==> src/rtl/uart_tx_pkg.sv <==
// Shared definitions for the serial link: FSM state encodings, line levels
// and the frame parity helper. The matching receiver imports the same package.
package uart_tx_pkg;

  localparam int unsigned STATE_W = 3;

  typedef enum logic [STATE_W-1:0] {
    ST_IDLE   = 3'd0,
    ST_START  = 3'd1,
    ST_DATA   = 3'd2,
    ST_PARITY = 3'd3,
    ST_STOP   = 3'd4
  } uart_state_e;

  localparam logic IDLE_LEVEL  = 1'b1;
  localparam logic START_LEVEL = 1'b0;
  localparam logic STOP_LEVEL  = 1'b1;

  // Zero-extended data does not change the XOR, so a fixed 8-bit port serves all widths.
  function automatic logic calc_parity(input logic [7:0] data, input logic odd);
    return (^data) ^ odd;
  endfunction

endpackage

==> src/rtl/uart_tx_baud_tick.sv <==
// Bit-period timer: registered one-cycle tick on the last clk of each bit
// period; held at the start of a period while clear is high.
module baud_tick #(
  parameter int unsigned CLKS_PER_BIT = 4
) (
  input  logic clk,
  input  logic rst,
  input  logic clear,
  output logic tick
);

  localparam int unsigned CNT_W = (CLKS_PER_BIT > 1) ? $clog2(CLKS_PER_BIT) : 1;
  localparam logic [CNT_W-1:0] CNT_LAST     = CNT_W'(CLKS_PER_BIT - 1);
  localparam logic [CNT_W-1:0] CNT_PRE_LAST = CNT_W'(CLKS_PER_BIT - 2);

  logic [CNT_W-1:0] cnt;

  always_ff @(posedge clk or posedge rst) begin
    if (rst) begin
      cnt <= '0;
    end else if (clear || (cnt == CNT_LAST)) begin
      cnt <= '0;
    end else begin
      cnt <= cnt + CNT_W'(1);
    end
  end

  // Tick is registered one cycle early so it lines up with cnt == CNT_LAST.
  always_ff @(posedge clk or posedge rst) begin
    if (rst) begin
      tick <= 1'b0;
    end else begin
      tick <= !clear && (cnt == CNT_PRE_LAST);
    end
  end

endmodule

==> src/rtl/uart_tx.sv <==
// Serial transmitter: accepts a word over valid/ready and sends it LSB first
// framed as start, data, optional parity, stop.
module uart_tx
  import uart_tx_pkg::*;
#(
  parameter int unsigned CLKS_PER_BIT = 4,
  parameter int unsigned DATA_BITS    = 8,
  parameter int unsigned PARITY_EN    = 0,
  parameter int unsigned PARITY_ODD   = 0
) (
  input  logic                 clk,
  input  logic                 rst,
  input  logic                 tx_valid,
  input  logic [DATA_BITS-1:0] tx_data,
  output logic                 tx_ready,
  output logic                 tx,
  output logic                 busy
);

  localparam int unsigned BIT_CNT_W = $clog2(DATA_BITS + 1);
  localparam logic [BIT_CNT_W-1:0] LAST_BIT = BIT_CNT_W'(DATA_BITS - 1);

  uart_state_e          state_q, state_d;
  logic [DATA_BITS-1:0] shreg_q, shreg_d;
  logic [BIT_CNT_W-1:0] bit_cnt_q, bit_cnt_d;
  logic                 parity_q, parity_d;
  logic                 tx_d, tx_ready_d, busy_d;
  logic                 baud_clear;
  logic                 bit_end;

  // The bit timer idles at zero so every frame starts on a fresh period.
  assign baud_clear = (state_q == ST_IDLE);

  baud_tick #(
    .CLKS_PER_BIT(CLKS_PER_BIT)
  ) u_baud_tick (
    .clk  (clk),
    .rst  (rst),
    .clear(baud_clear),
    .tick (bit_end)
  );

  always_ff @(posedge clk or posedge rst) begin
    if (rst) begin
      state_q   <= ST_IDLE;
      shreg_q   <= '0;
      bit_cnt_q <= '0;
      parity_q  <= 1'b0;
      tx        <= IDLE_LEVEL;
      tx_ready  <= 1'b1;
      busy      <= 1'b0;
    end else begin
      state_q   <= state_d;
      shreg_q   <= shreg_d;
      bit_cnt_q <= bit_cnt_d;
      parity_q  <= parity_d;
      tx        <= tx_d;
      tx_ready  <= tx_ready_d;
      busy      <= busy_d;
    end
  end

  // Next-state and next-output logic; tx_d is the level for the coming bit.
  always_comb begin
    state_d    = state_q;
    shreg_d    = shreg_q;
    bit_cnt_d  = bit_cnt_q;
    parity_d   = parity_q;
    tx_d       = tx;
    tx_ready_d = tx_ready;
    busy_d     = busy;

    case (state_q)
      ST_IDLE: begin
        tx_d       = IDLE_LEVEL;
        tx_ready_d = 1'b1;
        busy_d     = 1'b0;
        if (tx_valid && tx_ready) begin
          shreg_d    = tx_data;
          parity_d   = calc_parity(8'(tx_data), 1'(PARITY_ODD));
          bit_cnt_d  = '0;
          tx_d       = START_LEVEL;
          tx_ready_d = 1'b0;
          busy_d     = 1'b1;
          state_d    = ST_START;
        end
      end

      ST_START: begin
        if (bit_end) begin
          tx_d      = shreg_q[0];
          bit_cnt_d = '0;
          state_d   = ST_DATA;
        end
      end

      ST_DATA: begin
        if (bit_end) begin
          shreg_d = shreg_q >> 1;
          if (bit_cnt_q == LAST_BIT) begin
            bit_cnt_d = '0;
            if (PARITY_EN != 0) begin
              tx_d    = parity_q;
              state_d = ST_PARITY;
            end else begin
              tx_d    = STOP_LEVEL;
              state_d = ST_STOP;
            end
          end else begin
            bit_cnt_d = bit_cnt_q + BIT_CNT_W'(1);
            tx_d      = shreg_q[1];
          end
        end
      end

      ST_PARITY: begin
        if (bit_end) begin
          tx_d    = STOP_LEVEL;
          state_d = ST_STOP;
        end
      end

      ST_STOP: begin
        if (bit_end) begin
          tx_d       = IDLE_LEVEL;
          tx_ready_d = 1'b1;
          busy_d     = 1'b0;
          state_d    = ST_IDLE;
        end
      end

      default: begin
        shreg_d    = '0;
        bit_cnt_d  = '0;
        tx_d       = IDLE_LEVEL;
        tx_ready_d = 1'b1;
        busy_d     = 1'b0;
        state_d    = ST_IDLE;
      end
    endcase
  end

endmodule

==> config.mk <==
export PLATFORM = ihp-sg13g2
export DESIGN_NAME = uart_tx
export DESIGN_NICKNAME = d
export VERILOG_FILES = /design/src/rtl/uart_tx_pkg.sv /design/src/rtl/uart_tx_baud_tick.sv /design/src/rtl/uart_tx.sv
export SDC_FILE = /design/constraint.sdc
export NUM_CORES = 1
export LEC_CHECK = 0
export ABC_AREA = 1
export BUFFER_PORTS_ARGS = -buffer_cell sg13g2_buf_1
export CAP_MARGIN = 20
export CORE_MARGIN = 20
export CORE_UTILIZATION = 45
export DETAILED_ROUTE_END_ITERATION = 8
export PLACE_DENSITY = 0.65
export SLEW_MARGIN = 25
export SYNTH_ARGS = -nofsm -noshare
export SYNTH_HDL_FRONTEND = slang
export SYNTH_SLANG_ARGS = --single-unit
==> constraint.sdc <==
create_clock -name clk -period 0.99 [get_ports clk]
set_input_delay 0.198 -clock clk [delete_from_list [all_inputs] [get_ports clk]]
set_output_delay 0.198 -clock clk [all_outputs]
set_load 0.005 [all_outputs]
* After elaboration in Yosys (flattened, before gate mapping)
Index checks and enable logic that the tools add are counted.
** Cells by class
- Add/sub/neg operators :: 2
- Eq/ne operators :: 14
- Muxes and demuxes :: 26
- Bitwise logic cells :: 3
- Reduce and logical (&&, ||, !) cells :: 13
** Operators with widths (number)
- $pmux 8 s3 :: 1
- $mux 3 :: 6
- $mux 4 :: 4
- $mux 8 :: 2
- $pmux 4 s4 :: 1
- $pmux 3 s5 :: 1
- $ne 2x1->1 const B :: 5
- $mux 1 :: 7
- $eq 3x2->1 const B :: 2
- $pmux 1 s3 :: 2
- $reduce_and 3->1 :: 2
- $reduce_and 6->1 :: 1
- $reduce_or 3->1 :: 2
- $add 4x1->4 const B :: 1
- $eq 2x2->1 const B :: 2
- $eq 4x3->1 const B :: 1
- $ne 2x2->1 const B :: 2
- $pmux 1 s4 :: 1
- $reduce_and 4->1 :: 1
- $eq 3x1->1 const B :: 1
- $eq 3x3->1 const B :: 1
- $logic_not 3->1 :: 1
- $not 1->1 :: 3
- $add 2x1->2 const B :: 1
- 6 further kinds :: 7
** Word-level totals
- Flip-flop bits (word level) :: 21
- Input port bits :: 11
- Word-level logic and storage cells :: 66

* Depth between registers and ports, before layout
Gate-level depths: netlist of the first run.
- Word-level depth :: 4
- Gate-level depth with buffers :: 9
- Depth with buffers taken out :: 8

* By module
Synthesis of the first run repeated with hierarchy kept, for this count alone.
** Second synthesis, totals
- Cells, all modules :: 153
- Area total of the unflattened synthesis :: 2122.8 um^2
** By module, submodules not included
- uart_tx :: times used 1, cells each 142, area an instance 1916.0 um^2
- baud_tick :: times used 1, cells each 11, area an instance 206.8 um^2

* Least setup slack after synthesis of the first run
OpenSTA, ideal clock, no wires.
- Path kind :: register to register
- From :: register state_q[1]
- To :: register bit_cnt_q[2]
- Library setup time :: 0.118 ns
- Arrival :: 0.764 ns
- Path slack :: 0.109 ns
- Cell stages (with the launch flop) :: 7
- Path buffers :: 0
- Clock period less this slack :: 0.881 ns
- Path through :: dfrbpq_1 > inv_1 > nor3_2 > nand2b_1 > nor2_1 > nand3_1 > nand2_1
** On the way
- Longest elaborated chain between the ends :: 4
- Elaborated cells on any way between the ends :: 12
** Ends and longest elaborated chain
- start, declared :: line uart_tx.sv:23 : uart_state_e state_q, state_d;
- start signal, assigned :: line uart_tx.sv:53 : state_q <= state_d;
- $eq 3x3->1 / $eq 3x2->1 (equally long branches) :: line uart_tx.sv:73 : case (state_q)
- $reduce_or 2->1 (no source line)
- $not 1->1 (no source line)
- $reduce_and 4->1 (no source line)
- end signal, assigned :: line uart_tx.sv:55 : bit_cnt_q <= bit_cnt_d;
- end, declared :: line uart_tx.sv:25 : logic [BIT_CNT_W-1:0] bit_cnt_q, bit_cnt_d;
Parallel ways exist; a longest one is shown, timed or not.
A chain may end at the register's enable or synchronous reset.

* Worst setup path after layout of the first run
- From :: register state_q[1]
- To :: register state_q[2]
** On the way
- Longest elaborated chain between the ends :: 3
- Elaborated cells on any way between the ends :: 13
** Ends and longest elaborated chain (line)
- $eq 3x2->1 (tied with other cells) :: uart_tx.sv:73
- $ne 2x1->1 (no source line) / $ne 2x2->1 (equally long branches)
- $reduce_and 6->1 (no source line)
Parallel ways exist; a longest one is shown, timed or not.

==> impl_metrics.toml, run 1 <==
[setup_path]
stage_delay_of_the_slowest_cell_on_the_critical_path_ps = 230
reg2reg_from = "state_q[1]"
path_cells = "nor2_2, nand2_2, nand3_1, buf_4, nand3_1, nand2_1, nand2_1"
critical_path_class = "flip-flop to flip-flop"
cp-start-kind = "flip-flop"
timing.critical_path.buf_inv = 1
timing.critical_path.max_delay_family = "simple AND/OR/NAND/NOR gates"
reg2reg_setup_slack_ps = 30
regToRegEndpoint = "state_q[2]"
critical_path_fanout_max = 5
r2r_cells = 7
crit_slowest_cell = "sg13g2_dfrbpq_2"
arrival_ps = 1040
end_kind = "flip-flop"
worst_ep_required_time_ps = 1070

[cells_and_area]
antenna_cells = 0
finalCoreUtilization = 0.568
finish.instance_area_sq_um = 2450
layout_cell_share_with_drive_strength_beyond_1 = 0.219
nNetsFinal = 197
area.growth.synth_to_final_pct = 18.8

[sta]
post-route-period-util = 0.967
final_hold_viol_count = 0
finalWorstSetupSlack_ps = 32.7
drv_fanout = 0
finalCriticalPeriod_ps = 957
final-setup-viol-count = 0
max_slew_margin = 0.930
maxSlewViolCount = 0
finalHoldWorstSlack_ps = 159
worst_pin_slew_ps = 177
finalClockSkew_ps = 7.37
fmax_mhz = 1040
rsz0062_at_grt = "true"

[hold_path]
min_path_type = "input pin to flip-flop"
hold-path-endpoint = "shreg_q[7]"
holdCritStartpoint = "tx_data[7]"
worst_hold_path.num_cells = 3

[grt]
grt_start_max_net_pins = 9
total_congestion_overflow = 0
grt_use_total = 0.0469
vias_in_the_first_global_route = 1013
number_of_antenna_violations_at_the_first_check_in_global_routing = 0
grt_pass1_wl_microns = 5880

[run]
timing.max_cap.violations = 0

[route]
firstDrtPassIters = 4
drt_wl_cell_microns = 19.7
metal4_wirelength_from_detailed_routing_microns = 189
routed_wl_microns = 3680
post-route-drc-count = 0
drt-metal2-wl_microns = 1950
avgViaCountPerCell = 5.45
drt_first_iter_violations = 69
final_antenna_net_count = 0
routed-wl-metal3_microns = 1510
total_number_of_vias = 1020

[die]
die_outline_area_sq_um = 11600
chipWidth_microns = 108
floorplan.die.height_microns = 108
top_level_ports = 14
fp.coreArea_sq_um = 4320
row_count = 17
tap_cells = 0
initial_utilization = 0.478

[cts]
cts_inserted_buffers = 5
max-clock-path-buffers = 2
cts-root-buf = "sg13g2_buf_2"
clkLatencyLatePin_ps = 190
cts_max_level = 2
clock_edge_transition_at_the_registers_on_the_reported_setup_and_hold_paths_ps = 70
clkSinkCount = 21
cts_tree = "built"

[yosys]
synth.yosys.seq_area_share = 0.498
ys_ff_latch = 21
syn_nets = 158
dominantRegCellSynth = "sg13g2_dfrbpq_1"
synth_warn = 1
netlist_area_sq_um = 2060
syn-mean-instance-area_sq_um = 14.0
synthesis.instances = 147
synth_cell_types = 20

[pwr]
power.leakage_nw = 125
report.power.total_mw = 3.35
vdd_ir_drop_max_mv = 9.46
power-per-cell-area_nw_per_um2 = 1370

[placement]
globalplace.congestion = 0.487
post-dp-hpwl_microns = 2680
portbufs = 13
preCtsSetupSlack_ps = -11.4
dpl-instance-area_sq_um = 2200

[run_status]
status = "finished clean"
==> cell type report <==
class / instances / area, sq um
clock buffer: 5 / 45.4
clock inverter: 3 / 16.3
fill: 262 / 1870
inverter: 21 / 122
multi-input combinational: 102 / 907
sequential: 21 / 1040
timing repair buffer: 35 / 325
==> sequential cells by signal, indices dropped and copies added (netlist names) <==
name,flops
u_baud_tick.tick,1
tx_ready,1
shreg_q,8
state_q,3
bit_cnt_q,4
u_baud_tick.cnt,2
busy,1
tx,1
==> what timing repair did <==
item | CTS | global route
setup buffers | 2 | 6
resized for setup | 2 | 28
pin swaps | 1 | 8
endpoints found under the setup margin | 11 | 18
hold buffers | 0 | 0
==> worst max path at each step <==
stage                     startpoint            to  slack [ps]  cells past startpoint
final                     state_q[1]    state_q[2]          30                      7
after global routing      state_q[1]    state_q[2]         -50                      7
after CTS                 state_q[0]    state_q[0]         0.5                      6
after detailed placement  state_q[1]    shreg_q[6]         -10                      8
after global placement    state_q[1]    shreg_q[2]          40                      8
after floorplan           state_q[1]  bit_cnt_q[2]         110                      6
==> placed cells by master (no fill, tap or decap), drive strengths merged, types with 4 or more instances in the layout <==
master,n
nor2,13
nor3,4
nand2,47
dfrbpq,21
nand3,13
o21ai,14
inv,24
buf,40
==> logic make-up after synthesis <==
kind of cell    count (synthesis)  share of synthesized area
flops                          21                      0.498
xor+xnor                        1                    0.00703
buf+inv                        24                     0.0861
compound gates                 16                     0.0703
simple gates                   85                      0.338
==> cell usage after synthesis (11+ instances only) <==
master            n  area [sq um]
sg13g2_nand2_1   45           327
sg13g2_dfrbpq_1  21          1030
sg13g2_inv_1     20           109
sg13g2_o21ai_1   14           127
sg13g2_nand3_1   13           118
sg13g2_nor2_1    11          79.8
==> through the flow <==
step	cells	setup TNS, ps
6_report	187	0
2_1_floorplan	147	0
4_1_cts	181	0
3_5_place_dp	171	-11.4
5_1_grt	187	-109
3_3_place_gp	171	0
==> metal layers <==
layer	global-route usage	share of wire
Metal3	0.0722	0.41
Metal5	0	0.0081
Metal2	0.122	0.53
Metal4	0	0.051
==> worst min-delay path, stage by stage <==
cell	delay (ps)
sg13g2_buf_1	50
sg13g2_nand2_1	40
sg13g2_nand2_1	40
==> where the power goes <==
part / internal [mW] / switching, mW
clock network: 0.110 / 0.183
registers: 1.56 / 0.120
logic: 0.608 / 0.776
Power figures use the tool's default switching activity.
==> run 2: changes to the inputs <==
--- a/config.mk
+++ b/config.mk
@@ -8,6 +8,7 @@
 export ABC_AREA = 1
 export BUFFER_PORTS_ARGS = -buffer_cell sg13g2_buf_1
 export CAP_MARGIN = 20
+export CORE_ASPECT_RATIO = 0.9
 export CORE_MARGIN = 20
 export CORE_UTILIZATION = 45
 export DETAILED_ROUTE_END_ITERATION = 8
==> impl_metrics.toml, run 2 (synthesized netlist as in run 1, its figures left out) <==
[run_status]
status = "finished, violations left"
violations = "setup timing"

[setup_path]
worst_ep_required_time_ps = 1070
end_kind = "flip-flop"
critical_path_fanout_max = 8
reg2reg_from = "state_q[0]"
cp-start-kind = "flip-flop"
cp-startpoint = "state_q[0]"
arrival_ps = 1080
critical_path_class = "flip-flop to flip-flop"

[sta]
maxSlewViolCount = 0
final-setup-viol-count = 6
finalHoldWorstSlack_ps = 171
finalWorstSetupSlack_ps = -12.9
rsz0062_at_grt = "true"
worst_pin_slew_ps = 180
post-route-period-util = 1.01
final_hold_viol_count = 0
finalClockSkew_ps = 5.72
max_slew_margin = 0.928
finalCriticalPeriod_ps = 1000
drv_fanout = 0
fmax_mhz = 997

[die]
tap_cells = 0
fp.coreArea_sq_um = 4300
floorplan.die.height_microns = 104
row_count = 16
initial_utilization = 0.481
die_outline_area_sq_um = 11600
chipWidth_microns = 111
top_level_ports = 14

[grt]
vias_in_the_first_global_route = 1009
total_congestion_overflow = 0
grt_start_max_net_pins = 9
number_of_antenna_violations_at_the_first_check_in_global_routing = 0
grt_use_total = 0.0449
grt_pass1_wl_microns = 5770

[hold_path]
min_path_type = "input pin to flip-flop"
holdCritStartpoint = "tx_data[7]"

[cells_and_area]
fillers = 244
layout.cells.non_filler = 187
antenna_cells = 0
layout_cell_share_with_drive_strength_beyond_1 = 0.182
final_common_cell = "sg13g2_nand2_1"
number_of_flip_flops_in_the_largest_register = 8
commonest_non_fill_non_tap_cells_in_the_layout = "sg13g2_nand2_1 (43), sg13g2_buf_1 (25), sg13g2_inv_1 (21), sg13g2_dfrbpq_1 (18), sg13g2_o21ai_1 (14)"
nNetsFinal = 197
finish.instance_area_sq_um = 2470
top_regs = "shreg_q x8, bit_cnt_q x4, state_q x3"
regMostFlops = "shreg_q"
area.growth.synth_to_final_pct = 19.8

[cts]
cts_max_level = 2
clock_edge_transition_at_the_registers_on_the_reported_setup_and_hold_paths_ps = 50
cts_tree = "built"
cts-root-buf = "sg13g2_buf_4"
cts_inserted_buffers = 5
clkLatencyLatePin_ps = 190
clkSinkCount = 21
max-clock-path-buffers = 2

[route]
drt_first_iter_violations = 73
avgViaCountPerCell = 5.58
final_antenna_net_count = 0
drt_wl_cell_microns = 18.9
firstDrtPassIters = 4
routed_wl_microns = 3530
total_number_of_vias = 1044
post-route-drc-count = 0

[pwr]
report.power.total_mw = 3.40
intPower_mw = 2.34
pwr-share-seq = 0.493
net-switching-power_mw = 1.06
switching_share = 0.311
vdd_ir_drop_max_mv = 28.8
power.leakage_nw = 127
share_comb_of_total_power = 0.393
clkPwrFrac = 0.114
power-per-cell-area_nw_per_um2 = 1370

[placement]
post-dp-hpwl_microns = 2600
dpl-instance-area_sq_um = 2220
post-place-cells = 171
preCtsSetupSlack_ps = -20.9
portbufs = 13
globalplace.congestion = 0.472

[run]
timing.max_cap.violations = 0
run 2: path summary, 6_finish.rpt:
check	end	slack [ps]	cells after the start
min	shreg_q[7]	170	3
max in group asynchronous	bit_cnt_q[0]	460	3
max	shreg_q[6]	-10	8
min reg2reg	u_baud_tick.cnt[0]	270	1
max reg2reg	shreg_q[6]	-10	8
min in group asynchronous	u_baud_tick.cnt[0]	350	2
run 2: power groups by stage:
stage / logic [mW] / clock network, mW / registers, mW
final: 1.33 / 0.387 / 1.68
after global routing: 1.48 / 0.438 / 1.70
after CTS: 1.08 / 0.403 / 1.65
after detailed placement: 1.05 / 0 / 1.67
after global placement: 1.03 / 0 / 1.66
after floorplan: 0.801 / 0 / 1.66
run 2: routing by layer:
| metal | up-vias | routed length [microns] | GRT usage |
|---|---|---|---|
| Metal3 | 30 | 1450 | 0.0652 |
| Metal4 | 0 | 139 | 0 |
| Metal1 | 557 | - | - |
| Metal5 | - | 0 | 0 |
| Metal2 | 457 | 1940 | 0.122 |
run 2: final cells by class:
class / count / area [sq um] / share of cell area
clock buffers: 5 / 72.6 / 0.0293
inverters: 21 / 120 / 0.0484
repair buffers: 35 / 341 / 0.138
flip-flops and latches: 21 / 1030 / 0.418
clock inverters: 3 / 16.3 / 0.00660
multi-input cells: 102 / 889 / 0.360
run 2: stage by stage:
stage,TNS [ps],utilization
2_1_floorplan,0,-
3_3_place_gp,0,0.517
3_5_place_dp,-29.1,0.517
4_1_cts,0,0.541
5_1_grt,-703,0.576
6_report,-28.2,0.576
run 2: what timing repair did:
item | 4_1_cts | 5_1_grt
setup buffers | 2 | 6
pin swaps | 2 | 12
endpoints found under the setup margin | 5 | 18
gates resized for setup | 0 | 22
hold buffers | 0 | 0
run 2: worst max-delay path, cell delays in order (launching register included):
cell and delay (ps):
sg13g2_dfrbpq_2 220, sg13g2_nor2_2 60, sg13g2_buf_1 70, sg13g2_nand2_1 40
sg13g2_nand2_1 70, sg13g2_nor2_2 140, sg13g2_nand2_2 170, sg13g2_nand2_1 60
sg13g2_nand2_1 50
==> run 3: changes to the inputs <==
--- a/config.mk
+++ b/config.mk
@@ -12,7 +12,7 @@
 export CORE_MARGIN = 20
 export CORE_UTILIZATION = 45
 export DETAILED_ROUTE_END_ITERATION = 8
-export PLACE_DENSITY = 0.65
+export PLACE_DENSITY = 0.7
 export SLEW_MARGIN = 25
 export SYNTH_ARGS = -nofsm -noshare
 export SYNTH_HDL_FRONTEND = slang
==> impl_metrics.toml, run 3 (synthesized netlist as in run 1, its figures left out) <==
[run_status]
status = "finished, violations left"
violations = "setup timing"

[hold_path]
min_path_type = "input pin to flip-flop"

[sta]
final-setup-viol-count = 2
finalClockSkew_ps = 2.31
max_slew_margin = 0.916
finalWorstSetupSlack_ps = -14.8
finalCriticalPeriod_ps = 1000
post-route-period-util = 1.01
drv_fanout = 0
final_hold_viol_count = 0
rsz0062_at_grt = "true"
maxSlewViolCount = 0
fmax_mhz = 995
worst_pin_slew_ps = 209

[grt]
grt_use_total = 0.0444
vias_in_the_first_global_route = 1005
grt_start_max_net_pins = 9
number_of_antenna_violations_at_the_first_check_in_global_routing = 0
grt_pass1_wl_microns = 5650
total_congestion_overflow = 0

[placement]
post-dp-hpwl_microns = 2600
globalplace.congestion = 0.484
preCtsSetupSlack_ps = 3.57
post-place-cells = 169
portbufs = 13
dpl-instance-area_sq_um = 2220

[cells_and_area]
finish.instance_area_sq_um = 2430
commonest_non_fill_non_tap_cells_in_the_layout = "sg13g2_nand2_1 (39), sg13g2_inv_1 (21), sg13g2_buf_1 (21), sg13g2_dfrbpq_1 (18), sg13g2_o21ai_1 (14)"
final_common_cell = "sg13g2_nand2_1"
area.growth.synth_to_final_pct = 17.7
finalCoreUtilization = 0.565
regMostFlops = "shreg_q"
antenna_cells = 0
top_regs = "shreg_q x8, bit_cnt_q x4, state_q x3"
layout.cells.non_filler = 182
layout_cell_share_with_drive_strength_beyond_1 = 0.187
nNetsFinal = 192
number_of_flip_flops_in_the_largest_register = 8

[setup_path]
r2r_cells = 7
critical_path_class = "flip-flop to flip-flop"
arrival_ps = 1080
end_kind = "flip-flop"
cp-start-kind = "flip-flop"
critical_path_fanout_max = 5
reg2reg_from = "state_q[0]"
reg2reg_setup_slack_ps = -10
cp-startpoint = "state_q[0]"
timing.critical_path.to = "state_q[2]"
worst_ep_required_time_ps = 1070
regToRegEndpoint = "state_q[2]"

[route]
post-route-drc-count = 0
routed_wl_microns = 3420
total_number_of_vias = 964
firstDrtPassIters = 4
final_antenna_net_count = 0
drt_wl_cell_microns = 18.8
drt_first_iter_violations = 71
avgViaCountPerCell = 5.30

[die]
chipWidth_microns = 111
tap_cells = 0
initial_utilization = 0.481
die_outline_area_sq_um = 11600
fp.coreArea_sq_um = 4300
floorplan.die.height_microns = 104
top_level_ports = 14
row_count = 16

[pwr]
intPower_mw = 2.29
pwr-share-seq = 0.503
clkPwrFrac = 0.116
switching_share = 0.311
power.leakage_nw = 125
report.power.total_mw = 3.33
share_comb_of_total_power = 0.380
vdd_ir_drop_max_mv = 7.26
net-switching-power_mw = 1.04
power-per-cell-area_nw_per_um2 = 1370

[cts]
clkLatencyLatePin_ps = 190
cts_inserted_buffers = 5
cts_tree = "built"
clock_edge_transition_at_the_registers_on_the_reported_setup_and_hold_paths_ps = 40
cts_max_level = 2
cts-root-buf = "sg13g2_buf_4"
max-clock-path-buffers = 2
ctsHoldBuffers = 0
clkSinkCount = 21

[run]
timing.max_cap.violations = 0
run 3: changes by cell type in the layout (fill, tap and decap cells not counted), sizes merged:
cell  before  now
buf       40   35
run 3: through the flow:
step | TNS (ps) | hold WS (ps)
6_report | -29.3 | 187
3_5_place_dp | 0 | 256
3_3_place_gp | 0 | 256
4_1_cts | 0 | 191
2_1_floorplan | 0 | 242
5_1_grt | -964 | 189
run 3: area by class of cell:
class	count	area, sq um
clock buffer	5	72.6
clock inverter	3	16.3
fill	262	1870
inverter	21	120
multi-input combinational	102	889
sequential	21	1030
timing repair buffer	30	298
run 3: power by group through the flow:
stage	registers (mW)	clock network, mW	logic [mW]
after floorplan	1.66	0	0.801
after global placement	1.67	0	1.00
after detailed placement	1.67	0	1.03
after CTS	1.66	0.396	1.04
after global routing	1.69	0.438	1.43
final	1.68	0.387	1.26
run 3: worst min-delay path by stage:
stage                       startpoint                 end  slack (ps)  cells past startpoint
floorplan           u_baud_tick.cnt[0]  u_baud_tick.cnt[0]         240                      1
global placement    u_baud_tick.cnt[0]  u_baud_tick.cnt[0]         260                      1
detailed placement  u_baud_tick.cnt[0]  u_baud_tick.cnt[0]         260                      1
CTS                         tx_data[7]          shreg_q[7]         190                      3
global route                tx_data[7]          shreg_q[7]         190                      3
finish                      tx_data[7]          shreg_q[7]         190                      3
run 3: critical path, stage by stage, from the launching register on:
cell	delay, ps
sg13g2_dfrbpq_2	210
sg13g2_buf_1	100
sg13g2_o21ai_1	120
sg13g2_nand3_1	200
sg13g2_buf_1	120
sg13g2_nand3_1	50
sg13g2_nand2_1	60
sg13g2_nand2_1	40
run 3: routing by layer:
metal	GRT usage	vias to the layer above	routed length, microns
Metal3	0.0659	6	1470
Metal5	0	-	0
Metal1	-	547	-
Metal2	0.119	411	1930
Metal4	0	0	17
run 3: what timing repair did:
item / CTS / global route
gates cloned: 0 / 0
setup buffers: 0 / 5
endpoints found under the setup margin: 2 / 18
pin swaps: 0 / 9
resized for setup: 1 / 16
